### config.mk
export PLATFORM = ihp-sg13g2
export DESIGN_NAME = dmem_mmio_console
export DESIGN_NICKNAME = d
export VERILOG_FILES = /design/src/rtl/dmem_mmio_console.sv
export SDC_FILE = /design/constraint.sdc
export NUM_CORES = 1
export LEC_CHECK = 0
export BUFFER_PORTS_ARGS = -buffer_cell sg13g2_buf_4
export CORE_MARGIN = 22
export CORE_UTILIZATION = 55
export DETAILED_ROUTE_END_ITERATION = 8
export PLACE_DENSITY = 0.79
export SLEW_MARGIN = 20
export SYNTH_ARGS = -nofsm -noshare
export SYNTH_HDL_FRONTEND = slang
export SYNTH_SLANG_ARGS = --single-unit
### constraint.sdc
create_clock -name clk -period 1.8 [get_ports clk]
set_input_delay 0.36 -clock clk [delete_from_list [all_inputs] [get_ports clk]]
set_output_delay 0.36 -clock clk [all_outputs]
set_load 0.01 [all_outputs]
### src/rtl/dmem_mmio_console.sv
// Memory-mapped console/timer/halt peripheral decoded alongside data_memory.
// Byte TX FIFO drained over valid/ready, 64-bit cycle counter, TOHOST halt register.
module dmem_mmio_console #(
  parameter logic [31:0] BASE_ADDR  = 32'h1000_0000,
  parameter int          FIFO_DEPTH = 8
) (
  input  logic        clk,
  input  logic        rst_n,
  input  logic [31:0] addr,
  input  logic [31:0] wdata,
  input  logic        we,
  input  logic        re,
  input  logic [3:0]  byte_en,
  output logic [31:0] rdata,
  output logic        sel,
  output logic        tx_valid,
  output logic [7:0]  tx_data,
  input  logic        tx_ready,
  output logic        halted,
  output logic [31:0] exit_code
);

  localparam int AW = $clog2(FIFO_DEPTH);
  typedef logic [AW:0] ptr_t;

  localparam logic [2:0] OFF_TX     = 3'd0;
  localparam logic [2:0] OFF_STATUS = 3'd1;
  localparam logic [2:0] OFF_CYC_LO = 3'd2;
  localparam logic [2:0] OFF_CYC_HI = 3'd3;
  localparam logic [2:0] OFF_TOHOST = 3'd4;

  ptr_t        wr_ptr_q, wr_ptr_d;
  ptr_t        rd_ptr_q, rd_ptr_d;
  logic        ovf_q, ovf_d;
  logic        halted_q, halted_d;
  logic [31:0] exit_code_q, exit_code_d;
  logic [63:0] cycle_q, cycle_d;
  logic [31:0] hi_snap_q, hi_snap_d;
  logic [7:0]  mem_q [FIFO_DEPTH];

  logic [2:0]  off;
  ptr_t        count;
  logic        full, empty;
  logic        push_req, push, pop;
  logic [7:0]  cnt8;
  logic [31:0] status;
  logic        unused_ok;

  // Word registers only: the two low address bits are don't-care.
  assign unused_ok = ^addr[1:0];

  assign sel   = (addr[31:5] == BASE_ADDR[31:5]);
  assign off   = addr[4:2];
  assign count = wr_ptr_q - rd_ptr_q;
  assign full  = (count == ptr_t'(FIFO_DEPTH));
  assign empty = (count == '0);
  assign cnt8  = 8'(count);

  assign tx_valid  = !empty;
  assign tx_data   = mem_q[rd_ptr_q[AW-1:0]];
  assign halted    = halted_q;
  assign exit_code = exit_code_q;

  assign status = {16'h0, cnt8, 4'h0, ovf_q, halted_q, empty, full};

  // A push into a full FIFO still lands if the head leaves on the same edge.
  assign pop      = tx_valid && tx_ready;
  assign push_req = sel && we && (off == OFF_TX) && byte_en[0];
  assign push     = push_req && (!full || pop);

  always_comb begin
    rdata = 32'h0;
    if (sel) begin
      case (off)
        OFF_STATUS: rdata = status;
        OFF_CYC_LO: rdata = cycle_q[31:0];
        OFF_CYC_HI: rdata = hi_snap_q;
        OFF_TOHOST: rdata = exit_code_q;
        default:    rdata = 32'h0;
      endcase
    end
  end

  always_comb begin
    wr_ptr_d    = wr_ptr_q;
    rd_ptr_d    = rd_ptr_q;
    ovf_d       = ovf_q;
    halted_d    = halted_q;
    exit_code_d = exit_code_q;
    cycle_d     = cycle_q + 64'd1;
    hi_snap_d   = hi_snap_q;

    if (push) wr_ptr_d = wr_ptr_q + ptr_t'(1);
    if (pop)  rd_ptr_d = rd_ptr_q + ptr_t'(1);
    if (push_req && !push) ovf_d = 1'b1;

    if (sel && we && (off == OFF_STATUS) && byte_en[0] && wdata[3])
      ovf_d = 1'b0;

    // Snapshot the high word with the LO read so a LO/HI pair is coherent.
    if (sel && re && (off == OFF_CYC_LO))
      hi_snap_d = cycle_q[63:32];

    if (sel && we && (off == OFF_TOHOST) && (byte_en == 4'b1111) && !halted_q) begin
      halted_d    = 1'b1;
      exit_code_d = wdata;
    end
  end

  always_ff @(posedge clk or negedge rst_n) begin
    if (!rst_n) begin
      wr_ptr_q    <= '0;
      rd_ptr_q    <= '0;
      ovf_q       <= 1'b0;
      halted_q    <= 1'b0;
      exit_code_q <= 32'h0;
      cycle_q     <= 64'h0;
      hi_snap_q   <= 32'h0;
    end else begin
      wr_ptr_q    <= wr_ptr_d;
      rd_ptr_q    <= rd_ptr_d;
      ovf_q       <= ovf_d;
      halted_q    <= halted_d;
      exit_code_q <= exit_code_d;
      cycle_q     <= cycle_d;
      hi_snap_q   <= hi_snap_d;
    end
  end

  // Storage needs no reset; emptiness is tracked by the pointers.
  always_ff @(posedge clk) begin
    if (push) mem_q[wr_ptr_q[AW-1:0]] <= wdata[7:0];
  end

endmodule

### ihp-sg13g2_excerpts/config.mk
# Some lines of ihp-sg13g2/config.mk
# The design's config.mk overrides what is set with ?=.
export DONT_USE_CELLS += \
sg13g2_lgcp_1 \
sg13g2_sighold \
sg13g2_slgcp_1 \
sg13g2_dfrbp_2
export CORE_MARGIN ?= 17.5
export PLACE_DENSITY ?= 0.65
export MIN_ROUTING_LAYER    ?= Metal2
export MAX_ROUTING_LAYER    ?= Metal5
### ihp-sg13g2_excerpts/tech.lef
# Some lines of ihp-sg13g2/lef/sg13g2_tech.lef
LAYER Metal1
  TYPE ROUTING ;
  DIRECTION HORIZONTAL ;
  PITCH 0.42 ;
  WIDTH 0.16 ;
END Metal1
LAYER Metal2
  TYPE ROUTING ;
  DIRECTION VERTICAL ;
  PITCH 0.48 ;
  WIDTH 0.20 ;
END Metal2
LAYER Metal3
  TYPE ROUTING ;
  DIRECTION HORIZONTAL ;
  PITCH 0.42 ;
  WIDTH 0.20 ;
END Metal3
LAYER Metal4
  TYPE ROUTING ;
  DIRECTION VERTICAL ;
  PITCH 0.48 ;
  WIDTH 0.20 ;
END Metal4
LAYER Metal5
  TYPE ROUTING ;
  DIRECTION HORIZONTAL ;
  PITCH 0.42 ;
  WIDTH 0.20 ;
END Metal5
# Some lines of ihp-sg13g2/lef/sg13g2_stdcell.lef
SITE CoreSite
  CLASS CORE ;
  SIZE 0.48 BY 3.78 ;
END CoreSite
### ihp-sg13g2_excerpts/setRC.tcl
# Some lines of ihp-sg13g2/setRC.tcl
# kohm/um and pF/um, for estimates until the routed wires are extracted.
set_layer_rc -layer Metal2 -resistance 2.53519E-03 -capacitance 1.69121E-04
set_layer_rc -layer Metal3 -resistance 1.54329E-03 -capacitance 1.82832E-04
set_layer_rc -layer Metal4 -resistance 6.31424E-04 -capacitance 1.66454E-04
set_layer_rc -layer Metal5 -resistance 6.84051E-04 -capacitance 8.57431E-05
set_wire_rc -signal -resistance 2.07259E-03 -capacitance 1.73072E-04
set_wire_rc -clock -resistance 2.48603E-03 -capacitance 1.44812E-04
### ihp-sg13g2_excerpts/cells.lib
/* An excerpt, not the whole library; the values are those that the flow read. Cells: for some kinds
   of gate, the type with the most total area after synthesis (run 1). It also covers part of the
   worst setup path after layout (run 1). Some of that path's arcs have their delay table, in full.
   Everything else is left out. */
/* ihp-sg13g2/lib/sg13g2_stdcell_typ_1p20V_25C.lib */
library (sg13g2_stdcell_typ_1p20V_25C) {
  delay_model : table_lookup;
  capacitive_load_unit (1,pf);
  leakage_power_unit : "1pW";
  time_unit : "1ns";
  voltage_unit : "1V";
  input_threshold_pct_fall : 50;
  input_threshold_pct_rise : 50;
  nom_temperature : 25;
  nom_voltage : 1.2;
  output_threshold_pct_fall : 50;
  output_threshold_pct_rise : 50;
  slew_lower_threshold_pct_fall : 20;
  slew_lower_threshold_pct_rise : 20;
  slew_upper_threshold_pct_fall : 80;
  slew_upper_threshold_pct_rise : 80;
  operating_conditions (sg13g2_stdcell_typ_1p20V_25C) {
    process : 1;
    temperature : 25;
    voltage : 1.2;
  }
  lu_table_template (TIMING_DELAY_7x7ds1) {
    variable_1 : input_net_transition;
    variable_2 : total_output_net_capacitance;
  }
  cell (sg13g2_buf_4) {
    area : 14.5152;
    pin (X) {
      direction : "output";
      function : "A";
      max_capacitance : 1.2;
      timing () {
        related_pin : "A";
        timing_sense : positive_unate;
        timing_type : combinational;
        cell_fall (TIMING_DELAY_7x7ds1) {
          index_1 ("0.0186, 0.0966, 0.174, 0.3294, 0.6408, 1.263, 2.5074");
          index_2 ("0.001, 0.0936, 0.156, 0.2592, 0.432, 0.72, 1.2");
          values ( \
            "0.0624446, 0.126646, 0.162059, 0.219971, 0.3164, 0.47678, 0.744084", \
            "0.0998451, 0.165055, 0.200625, 0.258456, 0.354944, 0.515315, 0.782426", \
            "0.124525, 0.191821, 0.227359, 0.285247, 0.381483, 0.541902, 0.809068", \
            "0.159644, 0.231784, 0.267445, 0.325087, 0.421314, 0.581694, 0.848629", \
            "0.206049, 0.287523, 0.324136, 0.381138, 0.476863, 0.636349, 0.903047", \
            "0.260422, 0.356317, 0.393672, 0.451581, 0.546171, 0.704788, 0.970741", \
            "0.316414, 0.433542, 0.476436, 0.536923, 0.632485, 0.792146, 1.05667" \
          );
        }
      }
    }
    pin (A) {
      direction : "input";
      capacitance : 0.00370215;
    }
  }
  cell (sg13g2_dfrbpq_1) {
    area : 48.9888;
    cell_leakage_power : 510.516;
    pin (Q) {
      direction : "output";
      function : "IQ";
      max_capacitance : 0.3;
    }
    pin (CLK) {
      direction : "input";
      capacitance : 0.00276968;
    }
    pin (D) {
      direction : "input";
      capacitance : 0.00141962;
    }
    pin (RESET_B) {
      direction : "input";
      capacitance : 0.00508666;
    }
    ff (IQ,IQN) {
      clear : "RESET_B'";
      clocked_on : "CLK";
      next_state : "D";
    }
  }
  cell (sg13g2_mux2_1) {
    area : 18.144;
    cell_leakage_power : 246.339;
    pin (X) {
      direction : "output";
      function : "(!S*A0)+(S*A1)";
      max_capacitance : 0.3;
    }
    pin (A0) {
      direction : "input";
      capacitance : 0.00278055;
    }
    pin (A1) {
      direction : "input";
      capacitance : 0.00288461;
    }
    pin (S) {
      direction : "input";
      capacitance : 0.00505031;
    }
  }
  cell (sg13g2_nor4_2) {
    area : 21.7728;
    pin (Y) {
      direction : "output";
      function : "!(A+B+C+D)";
      max_capacitance : 0.6;
      timing () {
        related_pin : "A";
        timing_sense : negative_unate;
        timing_type : combinational;
        cell_rise (TIMING_DELAY_7x7ds1) {
          index_1 ("0.0186, 0.0966, 0.174, 0.3294, 0.6408, 1.263, 2.5074");
          index_2 ("0.001, 0.0468, 0.078, 0.1296, 0.216, 0.36, 0.6");
          values ( \
            "0.111204, 0.386114, 0.570494, 0.875226, 1.38517, 2.23498, 3.65122", \
            "0.13666, 0.41212, 0.597162, 0.9026, 1.41326, 2.26325, 3.67965", \
            "0.153314, 0.431654, 0.616906, 0.92241, 1.43355, 2.28362, 3.69974", \
            "0.175937, 0.465974, 0.651832, 0.95763, 1.47227, 2.31937, 3.73643", \
            "0.202236, 0.523651, 0.715443, 1.02435, 1.53574, 2.3867, 3.80406", \
            "0.226634, 0.61119, 0.819002, 1.14323, 1.66535, 2.51877, 3.93516", \
            "0.251214, 0.738489, 0.981652, 1.3404, 1.89618, 2.77534, 4.20275" \
          );
        }
      }
    }
    pin (A) {
      direction : "input";
      capacitance : 0.00575888;
    }
    pin (B) {
      direction : "input";
      capacitance : 0.00571716;
    }
    pin (C) {
      direction : "input";
      capacitance : 0.00567206;
    }
    pin (D) {
      direction : "input";
      capacitance : 0.00553397;
    }
  }
  cell (sg13g2_xnor2_1) {
    area : 14.5152;
    cell_leakage_power : 194.767;
    pin (Y) {
      direction : "output";
      function : "!(A^B)";
      max_capacitance : 0.3;
    }
    pin (A) {
      direction : "input";
      capacitance : 0.00562179;
    }
    pin (B) {
      direction : "input";
      capacitance : 0.00508831;
    }
  }
}
; ---- After elaboration in Yosys (flattened, before gate mapping)
; Memories as Yosys holds them, arrays and structs flattened.
; Cells that the tools add are included.
[totals]
memories = 1
output_inout_bits = 75
word_cells = 47
ff_bits = 138
inputBits = 73
ramBits = 64
[memory_table]
columns = name, words, word_bits, read_ports, rd_ports_with_merged_regs, wr, line_no
row1 = mem_q, 8, 8, 1, 0, 1, 39  ; logic [7:0] mem_q [FIFO_DEPTH];
[op_classes]
eq_ne = 7
n_addsub = 4
muxes = 6
reduce_logical = 22
[op_table]
columns = cell, count
row1 = 32-bit case mux with 4 select lines, 1
row2 = "64-bit by 1-bit adder with 64-bit output, second input constant", 1
row3 = 32-bit 2-to-1 mux, 1
row4 = "27-bit by 24-bit == test with 1-bit output, second input constant", 1
row5 = 1-bit logical AND, 14
row6 = "4-bit by 1-bit adder with 4-bit output, second input constant", 2
row7 = "4-bit == test, second input constant", 2
row8 = "3-bit by 2-bit == test with 1-bit output, second input constant", 2
row9 = 1-bit logical NOT, 4
row10 = 4-bit logical NOT, 1
row11 = 1-bit 2-to-1 mux, 4
row12 = 4-bit subtractor, 1
row13 = "3-bit by 1-bit == test with 1-bit output, second input constant", 1
row14 = "3-bit == test, second input constant", 1
row15 = 3-bit logical NOT, 1
row16 = 2-bit nonzero test, 1
row17 = 1-bit logical OR, 1

; ---- Longest topological paths before layout
; Gate-level depths: netlist (run 1).
[logic_depth]
depth_word = 10
mapped_depth = 9
ltp_nobuf = 5

; ---- Least setup slack after synthesis (run 1)
; Ideal clock, no wire load.
[synth_path]
kind = input -> output
startpoint = in addr[9]
endpoint = out rdata[10]
path_stages = 7
t_arrival_ps = 1360
setup_slack_ps = 80
n_path_buf = 3
t_required_ps = 1440
path_cell_list = or4_1 > nor4_1 > nand4_1 > buf_2 > buf_1 > buf_1 > a21oi_1
[synth_via]
elab_chain_cells = 2
[synth_rtl]
columns = item, line_no
row1 = "start, declared", 9  ; input logic [31:0] addr,
row2 = 27-bit by 24-bit == test with 1-bit output, 52  ; assign sel = (addr[31:5] == BASE_ADDR[31:5]);
row3 = 32-bit 2-to-1 mux, 73  ; if (sel) begin
row4 = "end, declared", 14  ; output logic [31:0] rdata,
; No other way between the ends.

; ---- Worst setup path in the final report (run 1)
[layout_path]
startpoint = in addr[8]
endpoint = out rdata[8]
; The elaborated chain is that of the path after synthesis.

; ---- The excerpt's cells in the synthesized netlist (run 1)
[synth_cell_usage]
columns = cell_type, count, total_area_um2
row1 = dfrbpq_1, 202, 9895.7
row2 = mux2_1, 165, 2993.8
row3 = xnor2_1, 48, 696.7
row4 = nor4_2, 9, 196.0
row5 = buf_4, 2, 29.0
row6 = types not in the excerpt (31), 380, 4113.9
row7 = all cells, 806, 17925.1

; ---- Worst setup path after layout (run 1), arc by arc
; Loads are pin plus wire capacitance. Wire resistance can move a delay away from a plain table lookup.
[layout_path_start]
kind = input -> output
port_arrival_ns = 0.3600
[layout_arcs]
columns = cell_type, pins, edges, input_wire_delay_ns, input_slew_ns, output_load_pF, cell_delay_ns, t_out_ns
row1 = buf_8, A -> X, fall -> fall, 0.0002, 0.0004, 0.0044, 0.0555, 0.4157
row2 = or4_1, A -> X, fall -> fall, 0.0000, 0.0167, 0.0072, 0.2098, 0.6255
row3 = nor4_2, A -> Y, fall -> rise, 0.0001, 0.0535, 0.0054, 0.1493, 0.7749
row4 = nand4_1, C -> Y, rise -> fall, 0.0000, 0.1089, 0.0090, 0.1735, 0.9485
row5 = buf_4, A -> X, fall -> fall, 0.0001, 0.1434, 0.0419, 0.1435, 1.0921
row6 = buf_8, A -> X, fall -> fall, 0.0013, 0.0488, 0.0427, 0.0919, 1.1852
row7 = buf_16, A -> X, fall -> fall, 0.0011, 0.0313, 0.0638, 0.0799, 1.2662
row8 = nor2_2, A -> Y, fall -> rise, 0.0011, 0.0275, 0.0126, 0.0769, 1.3443
row9 = buf_8, A -> X, rise -> rise, 0.0002, 0.0773, 0.0133, 0.0892, 1.4336
[layout_path_end]
t_arrival_ns = 1.4338
t_required_ns = 1.4400
setup_slack_ns = 0.0062

==> metrics.md, run 1 <==
| Metric | Value |
|---|---|
| Max-fanout violation count | 0 |
| Reg-to-reg slack, setup | approximately 0.2 ns |
| Starting Density | 56.1% |
| Avg Inst Size Synth | 22.2 um2 |
| Mux contribution to synthesized area | between 20% and 30% |
| Final Hold Viols | 0 |
| RSZ-0062 raised after global routing | true |
| Rel. slew slack | 88.4% |
| Final net count | 1161 |
| Initial antenna violation count | 0 |
| Crit path time final | 1.79 ns |
| Clock transition at path regs | ~0.03 ns |
| Yosys warns | 1 |
| Fin crit share | 99.7% |
| Slew Viols, Final | 0 |
| TritonCTS sink count | 202 |
| CTS tree | done |
| Leak | ~780 nW |
| Post-synth top area share | 55.2% |
| WHS | 0.252 ns |
| Tap cells | 0 |
| Drt drc | 0 |
| Post-synthesis cell area | 0.0179 mm2 |
| Detailed Route Iter0 Violations | 245 |
| Chip height | 225 um |
| CP top delay family | simple AND/OR/NAND/NOR gates |
| Outcome | finished clean |
| GRT Total Usage | 8.78% |
| Post-DRT Antenna Nets | 0 |
| Vias in the first global route | ~7000 |
| Final GP Congestion | about 0.60 |
| # setup viols final | 0 |
| Total CTS buffers | 31 |
| Cells after synthesis | 806 |
| Post-DP HPWL | 26000 um |
| Main combinational cell family by area after synthesis | multiplexers |
| First-pass GRT wire length | 51800 um |
| XOR/XNOR share of the synthesized area | under 10% |
| Drt pass-1 iters | 4 |
| Cell chain of the critical path | buf_8, or4_1, nor4_2, nand4_1, buf_4, buf_8, buf_16, nor2_2, buf_8 |
| Worst min path class | in2reg |
| Antenna diodes | 0 |
| Distinct cells, synth | 36 |
| P&R area growth vs syn | 27.1% |
| Simple-Gate Fraction of Synth Area | 11.2% |
| Fmax | 0.557 GHz |
| PD cells | just under 500 mW/mm2 |
| Worst-case clock buffer depth | 3 |
| I/O Buffers | 145 |
| WL/cell | between 30 and 40 um |
| Vias per cell | 6.12 |
| Worst vdd ir | 6.74 mV |
| Critical path launch point type | input pin |
| Die X-Extent | 225 um |
| Slowest stage delay, CP | 0.21 ns |
| Largest cells by area after synthesis | dfrbpq_1 (55%), mux2_1 (17%), xnor2_1 (3.9%) |
| Via count | 6666 |
| # IOs | between 100 and 150 |
| Number of max-cap violations | 0 |
| Compound-Gate Fraction of Synth Area | ~2.7% |
| Worst slew pin tran | 0.291 ns |
| Buffers & Inverters on Critical Path | 5 |
| Seq/Total Area, Yosys | 55.2% |
| # fillers | 1277 |
| Largest area contributor in the netlist | dfrbpq_1 |
| Core area | approximately 0.032 mm2 |
| CTS Root Cell | buf_8 |
| Worst Setup Slack, final | 0.00616 ns |
| Setup CP Type | in2out |
| CP max-delay cell | or4_1 |
| Critical path fanouts, max | 8 |
| Grt ovf | 0 |
| CP arrival | 1.43 ns |
| Pre-CTS setup slack | -0.0852 ns |
| CP endpoint kind | primary output |
| Largest net degree at the start of global routing | 9 |
| Share of cells above drive strength 1 | 24.7% |
| DRT Wirelength | 34100 um |
| Worst Skew | 0.00489 ns |
| Site row count | between 40 and 50 |
| DIE AREA | 0.0504 mm2 |
| H-tree Lvls | 2 |
| Clock Latency Late Sink | 0.30 ns |
| Synth Register Bits | 202 |
| Cell repeated most along the worst path | buf_8 |
| CP required | 1.44 ns |
-- cells in the mapped netlist (all sizes together) --
master	instances
tiehi	1
nand3b	3
buf	69
nor4	20
o21ai	4
xnor2	48
a22oi	31
or2	8
nor2b	7
xor2	29
and2	4
inv	26
and3	2
nand3	27
dfrbpq	202
nand2b	5
nand4	19
nor3	27
mux2	166
or4	2
a221oi	2
nor2	46
a21o	1
mux4	16
a21oi	7
nand2	31
and4	3
-- state kept, by name (all words and copies together) (netlist names) --
signal,cells
cycle_q,64
exit_code,32
halted,1
hi_snap_q,32
mem_q,64
ovf_q,1
rd_ptr_q,4
wr_ptr_q,4
-- power breakdown --
| part | switching [mW] | internal [mW] |
|---|---|---|
| clock | 1.29 | 2.53 |
| sequential | 0.0460 | 6.12 |
| combinational | 0.386 | 0.612 |
| total | 1.72 | 9.26 |
-- per-layer routing --
layer   up-vias  routed length (um)  track usage (%)
Metal2     3046               18200             21.8
Metal1     3529                   -                -
Metal3       91               15400             14.1
Metal4        0                 478                0
Metal5        -                   0                0
-- per-stage QoR --
stage	power (mW)	instances	setup TNS, ns	util [%]	instance area [um2]
after floorplan	6.95	869	0	-	18400
after global placement	7.20	1050	-3.18	65.7	21000
after detailed placement	7.21	1050	-3.47	65.7	21000
after CTS	11.0	1085	0	70.3	22500
after global routing	11.2	1089	-1.21	71.2	22800
final	11.0	1089	0	71.2	22800
-- layout make-up --
type | instances | area [um2] | share of cell area (%)
Sequential cell | 202 | 9900 | 43.4
Multi-Input combinational cell | 508 | 7320 | 32.1
Timing Repair Buffer | 255 | 3530 | 15.5
Clock buffer | 34 | 1430 | 6.29
Tie cell | 64 | 464 | 2.04
Inverter | 26 | 143 | 0.629
-- path summary, 6_finish.rpt --
kind,startpoint,endpoint,depth (start not counted)
worst max register to register,cycle_q[2],cycle_q[20],6
worst min register to register,cycle_q[50],cycle_q[50],1
worst max-delay path,addr[8],rdata[8],9
min in group asynchronous,rst_n,exit_code[15],1
max in group asynchronous,rst_n,cycle_q[62],4
worst min-delay path,wdata[24],exit_code[24],2
-- cell families (layout without fill, tap and decap cells) --
kind of cell / count (synthesis) / after routing
xor+xnor: 77 / 77
other cells: 1 / 64
flops: 202 / 202
buf+inv: 95 / 315
compound gates: 45 / 45
mux: 182 / 182
simple gates: 204 / 204
-- what timing repair did --
action | in CTS | in global routing
resized for setup | 5 | 37
pin swaps | 1 | 13
endpoints found under the setup margin | 20 | 24
hold buffers | 0 | 0
setup buffers | 1 | 4
-- cell usage in the layout, fill, tap and decap left out, types with 2 or more instances in the layout --
cell,synthesis,layout
nor2_2,7,19
tiehi,1,64
nand2b_1,5,5
nor3_2,8,8
and3_1,2,2
or4_1,2,2
a22oi_1,31,31
buf_16,1,33
and2_1,4,4
buf_2,27,15
buf_1,36,65
o21ai_1,4,4
nor2b_1,7,7
a21oi_2,0,4
inv_1,26,25
xor2_1,29,29
nor2_1,39,27
mux2_1,165,165
nor3_1,19,19
nand3b_1,3,3
buf_8,3,33
or2_1,7,7
a21oi_1,7,3
xnor2_1,48,48
nand3_1,27,27
nand2_1,31,31
mux4_1,16,16
nand4_1,19,19
a221oi_1,2,2
nor4_1,11,9
nor4_2,9,11
buf_4,2,143
and4_1,3,3
dfrbpq_1,202,202
(Power assumes the default switching activity.)
==> run 2, diff against run 1 <==
==> constraint.sdc (replaced) <==
create_clock -name clk -period 1.8 [get_ports clk]
set_input_delay 0.27 -clock clk [delete_from_list [all_inputs] [get_ports clk]]
set_output_delay 0.27 -clock clk [all_outputs]
set_load 0.01 [all_outputs]
==> run 2 against run 1 <==
Effect of this change: final area decreased by 1.8%; critical path depth fell by 1; worst setup slack gained 0.073 ns; combinational power about the same; maximum frequency increased by 4.3%; wire length down 0.91%; clock power is essentially flat; largest power group unchanged; core utilization fell by 1.2 points; die area unchanged; cell count is 0.18% higher; first-iteration DRC count increased by 4.1%.
==> metrics.md, run 2 (synthesized netlist as in run 1, its figures left out) <==
| Metric | Value |
|---|---|
| Outcome | finished clean |
| FF-to-FF End | cycle_q[42] |
| Setup_tns | 0 ns (unchanged) |
| Clock transition at path regs | 0.03 ns (about the same) |
| Core area | 0.0320 mm2 (unchanged) |
| First-pass GRT wire length | 52000 um (+0.46%) |
| Rel. slew slack | 86.9% (-1.5 points) |
| Post-DRT Antenna Nets | 0 (unchanged) |
| Site row count | 47 (unchanged) |
| P&R area growth vs syn | 24.8% |
| Internal power | 9.26 mW (about the same) |
| Slew Viols, Final | 0 (unchanged) |
| CP required | 1.53 ns (+0.09 ns) |
| Worst slew pin tran | 0.328 ns (+0.0375 ns) |
| CP top delay family | buffers and inverters |
| Vias in the first global route | 7250 (+1.5%) |
| Worst Skew | 0.00641 ns (+0.00152 ns) |
| Switching power | 1.72 mW (-0.14%) |
| Number of max-cap violations | 0 (unchanged) |
| Most common cell after layout, fill and taps aside | dfrbpq_1 |
| # fillers | 1319 (+3.3%) |
| Die X-Extent | 225 um (unchanged) |
| Final Hold Viols | 0 (unchanged) |
| # IOs | 148 (unchanged) |
| Min-Delay Path Depth | 2 (unchanged) |
| PD cells | 491 mW/mm2 (+1.7%) |
| CTS Root Cell | buf_8 |
| CP arrival | 1.45 ns (+0.02 ns) |
| Chip height | 225 um (unchanged) |
| Hold Crit Start | wdata[13] |
| RSZ-0062 raised after global routing | false |
| Final net count | 1163 (+0.17%) |
| Clock Latency Late Sink | 0.30 ns (about the same) |
| Worst vdd ir | 7.00 mV (+3.8%) |
| Max-fanout violation count | 0 (unchanged) |
| Logic gate share of total power | 9.2% (about the same) |
| Share of cells above drive strength 1 | 22.2% (-2.5 points) |
| Post-DP HPWL | 26100 um (+0.48%) |
| DIE AREA | 0.0504 mm2 (unchanged) |
| Drt drc | 0 (unchanged) |
| Seq pwr share | 56.1% (about the same) |
| GRT Total Usage | 8.83% (+0.050 points) |
| Fin crit share | 95.6% (-4.1 points) |
| Via count | 6551 (-1.7%) |
| Critical path fanouts, max | 7 (-1) |
| Worst-case clock buffer depth | 3 (unchanged) |
| H-tree Lvls | 2 (unchanged) |
| Initial antenna violation count | 0 (unchanged) |
| Final Core Density | 70.0% (-1.2 points) |
| Hold EP | exit_code[13] |
| Worst reg2reg path depth | 9 (+3) |
| Grt ovf | 0 (unchanged) |
| DRT Wirelength | 33800 um (-0.91%) |
| Worst min path class | in2reg |
| Critical path launch point type | input pin |
| Detailed Route Iter0 Violations | 255 (+4.1%) |
| Cell chain of the critical path | buf_4, nor2b_1, nor2b_1, buf_1, buf_1, a221oi_1, a21oi_1, buf_4 |
| WL/cell | 31.0 um (-1.1%) |
| # setup viols final | 0 (unchanged) |
| Leak | 787 nW (+0.95%) |
| Finished Layout Cells | 1091 (+0.18%) |
| R2r startpoint | cycle_q[2] |
| Antenna diodes | 0 (unchanged) |
| Tap cells | 0 (unchanged) |
| I/O Buffers | 145 (unchanged) |
| Fmax | 0.581 GHz (+4.3%) |
| Reg-to-reg slack, setup | 0.17 ns (-0.03 ns) |
| Crit path time final | 1.72 ns (-0.0732 ns) |
| CTS tree | done |
| Final GP Congestion | 0.600 (-0.41%) |
| CP max-delay cell | buf_1 |
| CP endpoint kind | primary output |
| Clock power frac | 34.7% (about the same) |
| Total CTS buffers | 31 (unchanged) |
| Sw Ratio | 15.7% (about the same) |
| Largest net degree at the start of global routing | 9 (unchanged) |
| Setup CP Type | in2out |
| Vias per cell | 6.00 (-1.9%) |
| Starting Density | 56.1% (unchanged) |
| TritonCTS sink count | 202 (unchanged) |
| Buffers & Inverters on Critical Path | 4 (-1) |
| Most frequent cells in the layout | dfrbpq_1 (202), mux2_1 (165), buf_4 (155), buf_1 (76), tiehi (64) |
| Dpl cells | 1056 (+0.57%) |
| Drt pass-1 iters | 4 (unchanged) |
| Slowest stage delay, CP | 0.25 ns (+0.04 ns) |
run 2: what timing repair did:
action | in CTS | in global routing
setup buffers | 0 | 1
hold endpoints to repair | 0 | 0
setup endpoints to repair | 2 | 26
gates resized for setup | 1 | 5
hold buffers | 0 | 0
pin swaps | 0 | 2
run 2: worst max path at each step:
stage | cells past startpoint | slack (ns) | from | to
2_1_floorplan | 7 | 0.26 | addr[9] | rdata[10]
3_3_place_gp | 9 | 0.04 | addr[9] | exit_code[10]
3_5_place_dp | 9 | -0.01 | addr[9] | mem_q[7][0]
4_1_cts | 10 | 0.01 | addr[9] | rdata[8]
5_1_grt | 9 | 0.004 | addr[9] | rdata[2]
6_report | 8 | 0.08 | addr[4] | rdata[11]
run 2: cell type report:
type                       instances  area, um2  share of cell area, %
clock buffer                      34       1430                   6.40
inverter                          26        142                  0.632
sequential                       202       9900                   44.2
timing repair buffer             257       3200                   14.3
tie                               64        464                   2.08
multi-input combinational        508       7240                   32.4
run 2: metal layers:
| layer | vias up | wire (um) | part of all wire [%] | global-route usage [%] |
|---|---|---|---|---|
| Metal3 | 37 | 15500 | 46 | 14.4 |
| Metal1 | 3516 | - | - | - |
| Metal5 | - | 21 | 0.062 | 0 |
| Metal2 | 2995 | 18100 | 54 | 21.6 |
| Metal4 | 3 | 168 | 0.50 | 0 |
run 2: metrics by stage:
stage / setup WS (ns) / hold slack [ns] / total power [mW] / area (um2)
2_1_floorplan: 0.260 / 0.256 / 6.95 / 18400
3_3_place_gp: 0.0413 / 0.273 / 7.20 / 20900
3_5_place_dp: -0.0123 / 0.271 / 7.21 / 20900
4_1_cts: 0.0109 / 0.144 / 11.0 / 22300
5_1_grt: 0.00443 / 0.132 / 11.2 / 22400
6_report: 0.0794 / 0.164 / 11.0 / 22400
run 2: power groups by stage:
stage	Clock [mW]	Combinational, mW	Sequential [mW]
floorplan	0	0.764	6.19
global placement	0	0.988	6.21
detailed placement	0	1.00	6.21
CTS	3.84	0.999	6.16
global route	3.99	1.05	6.16
finish	3.81	1.01	6.16
==> run 3, diff against run 2 <==
--- a/config.mk
+++ b/config.mk
@@ -7,9 +7,9 @@
 export LEC_CHECK = 0
 export BUFFER_PORTS_ARGS = -buffer_cell sg13g2_buf_4
 export CORE_MARGIN = 22
-export CORE_UTILIZATION = 55
+export CORE_UTILIZATION = 57
 export DETAILED_ROUTE_END_ITERATION = 8
-export PLACE_DENSITY = 0.79
+export PLACE_DENSITY = 0.82
 export SLEW_MARGIN = 20
 export SYNTH_ARGS = -nofsm -noshare
 export SYNTH_HDL_FRONTEND = slang
==> run 3 against run 2 <==
Effect of this change: die area shrank 2.8%; sequential share of layout area grew 0.13 points; worst hold slack worse by 0.0032 ns; register-to-register slack improved by 0.02 ns; first-iteration DRC count up 51%; clock skew is 0.0011 ns lower; non-clock buffer count is 2 lower; clock-buffer cell count unchanged; critical endpoint is now rdata[18]; largest power group unchanged.
==> metrics.md, run 3 (synthesized netlist as in run 1, its figures left out) <==
| Metric | Value |
|---|---|
| Slew Viols, Final | 0 (unchanged) |
| CTS tree | done |
| Internal power | 9.27 mW (+0.14%) |
| Logic gate share of total power | 9.2% (about the same) |
| Grt ovf | 0 (unchanged) |
| # setup viols final | 0 (unchanged) |
| Share of cells above drive strength 1 | 22.1% (-0.051 points) |
| FF/Latch Area | 0.00990 mm2 (unchanged) |
| Critical path launch point type | input pin |
| CP arrival | 1.45 ns (about the same) |
| Final net count | 1161 (-0.17%) |
| Setup_tns | 0 ns (unchanged) |
| Crit path time final | 1.72 ns (-0.00483 ns) |
| Setup CP Type | in2out |
| DIE AREA | 0.0490 mm2 (-2.8%) |
| Antenna diodes | 0 (unchanged) |
| H-tree Lvls | 2 (unchanged) |
| Worst-case clock buffer depth | 3 (unchanged) |
| Fin crit share | 95.3% (-0.27 points) |
| First-pass GRT wire length | 52300 um (+0.58%) |
| Final Hold Viols | 0 (unchanged) |
| Worst vdd ir | 3.81 mV (-45%) |
| TritonCTS sink count | 202 (unchanged) |
| Worst Skew | 0.00533 ns (-0.00108 ns) |
| CP endpoint kind | primary output |
| Largest net degree at the start of global routing | 9 (unchanged) |
| Core area | 0.0308 mm2 (-3.7%) |
| Starting Density | 58.2% (+2.1 points) |
| CTS Root Cell | buf_8 |
| Most frequent cells in the layout | dfrbpq_1 (202), mux2_1 (165), buf_4 (154), buf_1 (75), tiehi (64) |
| CP required | 1.53 ns (about the same) |
| Chip height | 221 um (-1.4%) |
| Max-fanout violation count | 0 (unchanged) |
| Total CTS buffers | 31 (unchanged) |
| Clock power frac | 34.6% (about the same) |
| Outcome | finished clean |
| Post-DRT Antenna Nets | 0 (unchanged) |
| Number of max-cap violations | 0 (unchanged) |
| P&R area growth vs syn | 24.5% |
| Seq pwr share | 56.2% (about the same) |
| Final GP Congestion | 0.521 (-13%) |
| Rel. slew slack | 86.1% (-0.78 points) |
| Drt pass-1 iters | 4 (unchanged) |
| DRT Wirelength | 34400 um (+1.8%) |
| Post-DP HPWL | 26900 um (+2.9%) |
| WL/cell | 31.6 um (+2.0%) |
| Fmax | 0.583 GHz (+0.28%) |
| Multi-input gate area | 0.00723 mm2 (-0.10%) |
| # IOs | 148 (unchanged) |
| RSZ-0062 raised after global routing | false |
| I/O Buffers | 145 (unchanged) |
| GRT Total Usage | 9.39% (+0.56 points) |
| Site row count | 46 (-2.1%) |
| Detailed Route Iter0 Violations | 386 (+51%) |
| Switching power | 1.72 mW (-0.22%) |
| Dpl cells | 1053 (-0.28%) |
| # fillers | 1210 (-8.3%) |
| Most common cell after layout, fill and taps aside | dfrbpq_1 |
| Critical path fanouts, max | 7 (unchanged) |
| Initial antenna violation count | 0 (unchanged) |
| Vias per cell | 6.13 (+2.1%) |
| PD cells | 492 mW/mm2 (+0.38%) |
| Drt drc | 0 (unchanged) |
| Clock Latency Late Sink | 0.30 ns (about the same) |
| Leak | 720 nW (-8.5%) |
| Tap cells | 0 (unchanged) |
| Worst min path class | in2reg |
| Worst slew pin tran | 0.348 ns (+0.0195 ns) |
| Finished Layout Cells | 1089 (-0.18%) |
| Clock transition at path regs | 0.03 ns (about the same) |
| Via count | 6679 (+2.0%) |
| Vias in the first global route | 6991 (-3.6%) |
| Sw Ratio | 15.6% (-0.048 points) |
| Die X-Extent | 221 um (-1.4%) |
[run 3: through the flow]
stage          hold WS [ns]  cell area, um2  worst slack (ns)  power, mW  utilization, %
5_1_grt               0.136           22300           0.00858       11.2            72.5
2_1_floorplan         0.256           18400             0.260       6.95               -
6_report              0.161           22300            0.0842       11.0            72.5
4_1_cts               0.144           22300           0.00236       11.0            72.3
3_5_place_dp          0.269           20800           -0.0382       7.21            67.7
3_3_place_gp          0.271           20800           -0.0162       7.20            67.6
[run 3: final timing paths]
path                             start            end  slack, ns  cells after the start
max reg2reg                 cycle_q[0]    cycle_q[38]       0.19                      8
max in group asynchronous        rst_n  hi_snap_q[18]       1.08                      3
min reg2reg                cycle_q[63]    cycle_q[63]       0.28                      1
min                          wdata[29]  exit_code[29]       0.16                      2
max                            addr[9]      rdata[18]       0.08                      9
min in group asynchronous        rst_n  hi_snap_q[11]       0.31                      2
[run 3: layout make-up]
type | count | area share, %
multi-input cells | 508 | 32.4
flip-flops and latches | 202 | 44.3
inverters | 26 | 0.634
repair buffers | 255 | 14.1
clock buffers | 34 | 6.42
tie cells | 64 | 2.08
[run 3: power groups by stage]
| stage | clock network, mW | registers (mW) | logic, mW |
|---|---|---|---|
| floorplan | 0 | 6.19 | 0.764 |
| global placement | 0 | 6.22 | 0.978 |
| CTS | 3.83 | 6.17 | 0.997 |
| global route | 3.98 | 6.18 | 1.06 |
| finish | 3.80 | 6.18 | 1.01 |
| detailed placement | 0 | 6.22 | 0.987 |
[run 3: layer usage]
metal	vias to the layer above	global-route usage, %	wire length (um)
Metal1	3526	-	-
Metal2	3021	25.1	19600
Metal3	132	13.6	13900
Metal4	0	0.201	903
Metal5	-	0	0
[run 3: timing repair]
action / CTS / global route
setup endpoints to repair: 4 / 32
hold buffers: 0 / 0
gates resized for setup: 2 / 6
pin swaps: 0 / 2
setup buffers: 0 / 2
[run 3: worst max-delay path: stages]
cell and delay [ns]:
buf_4 0.06, or4_1 0.20, nor4_1 0.15, nand4_1 0.20, buf_4 0.13, buf_4 0.10, buf_2 0.13, nor2_1 0.10
buf_4 0.12
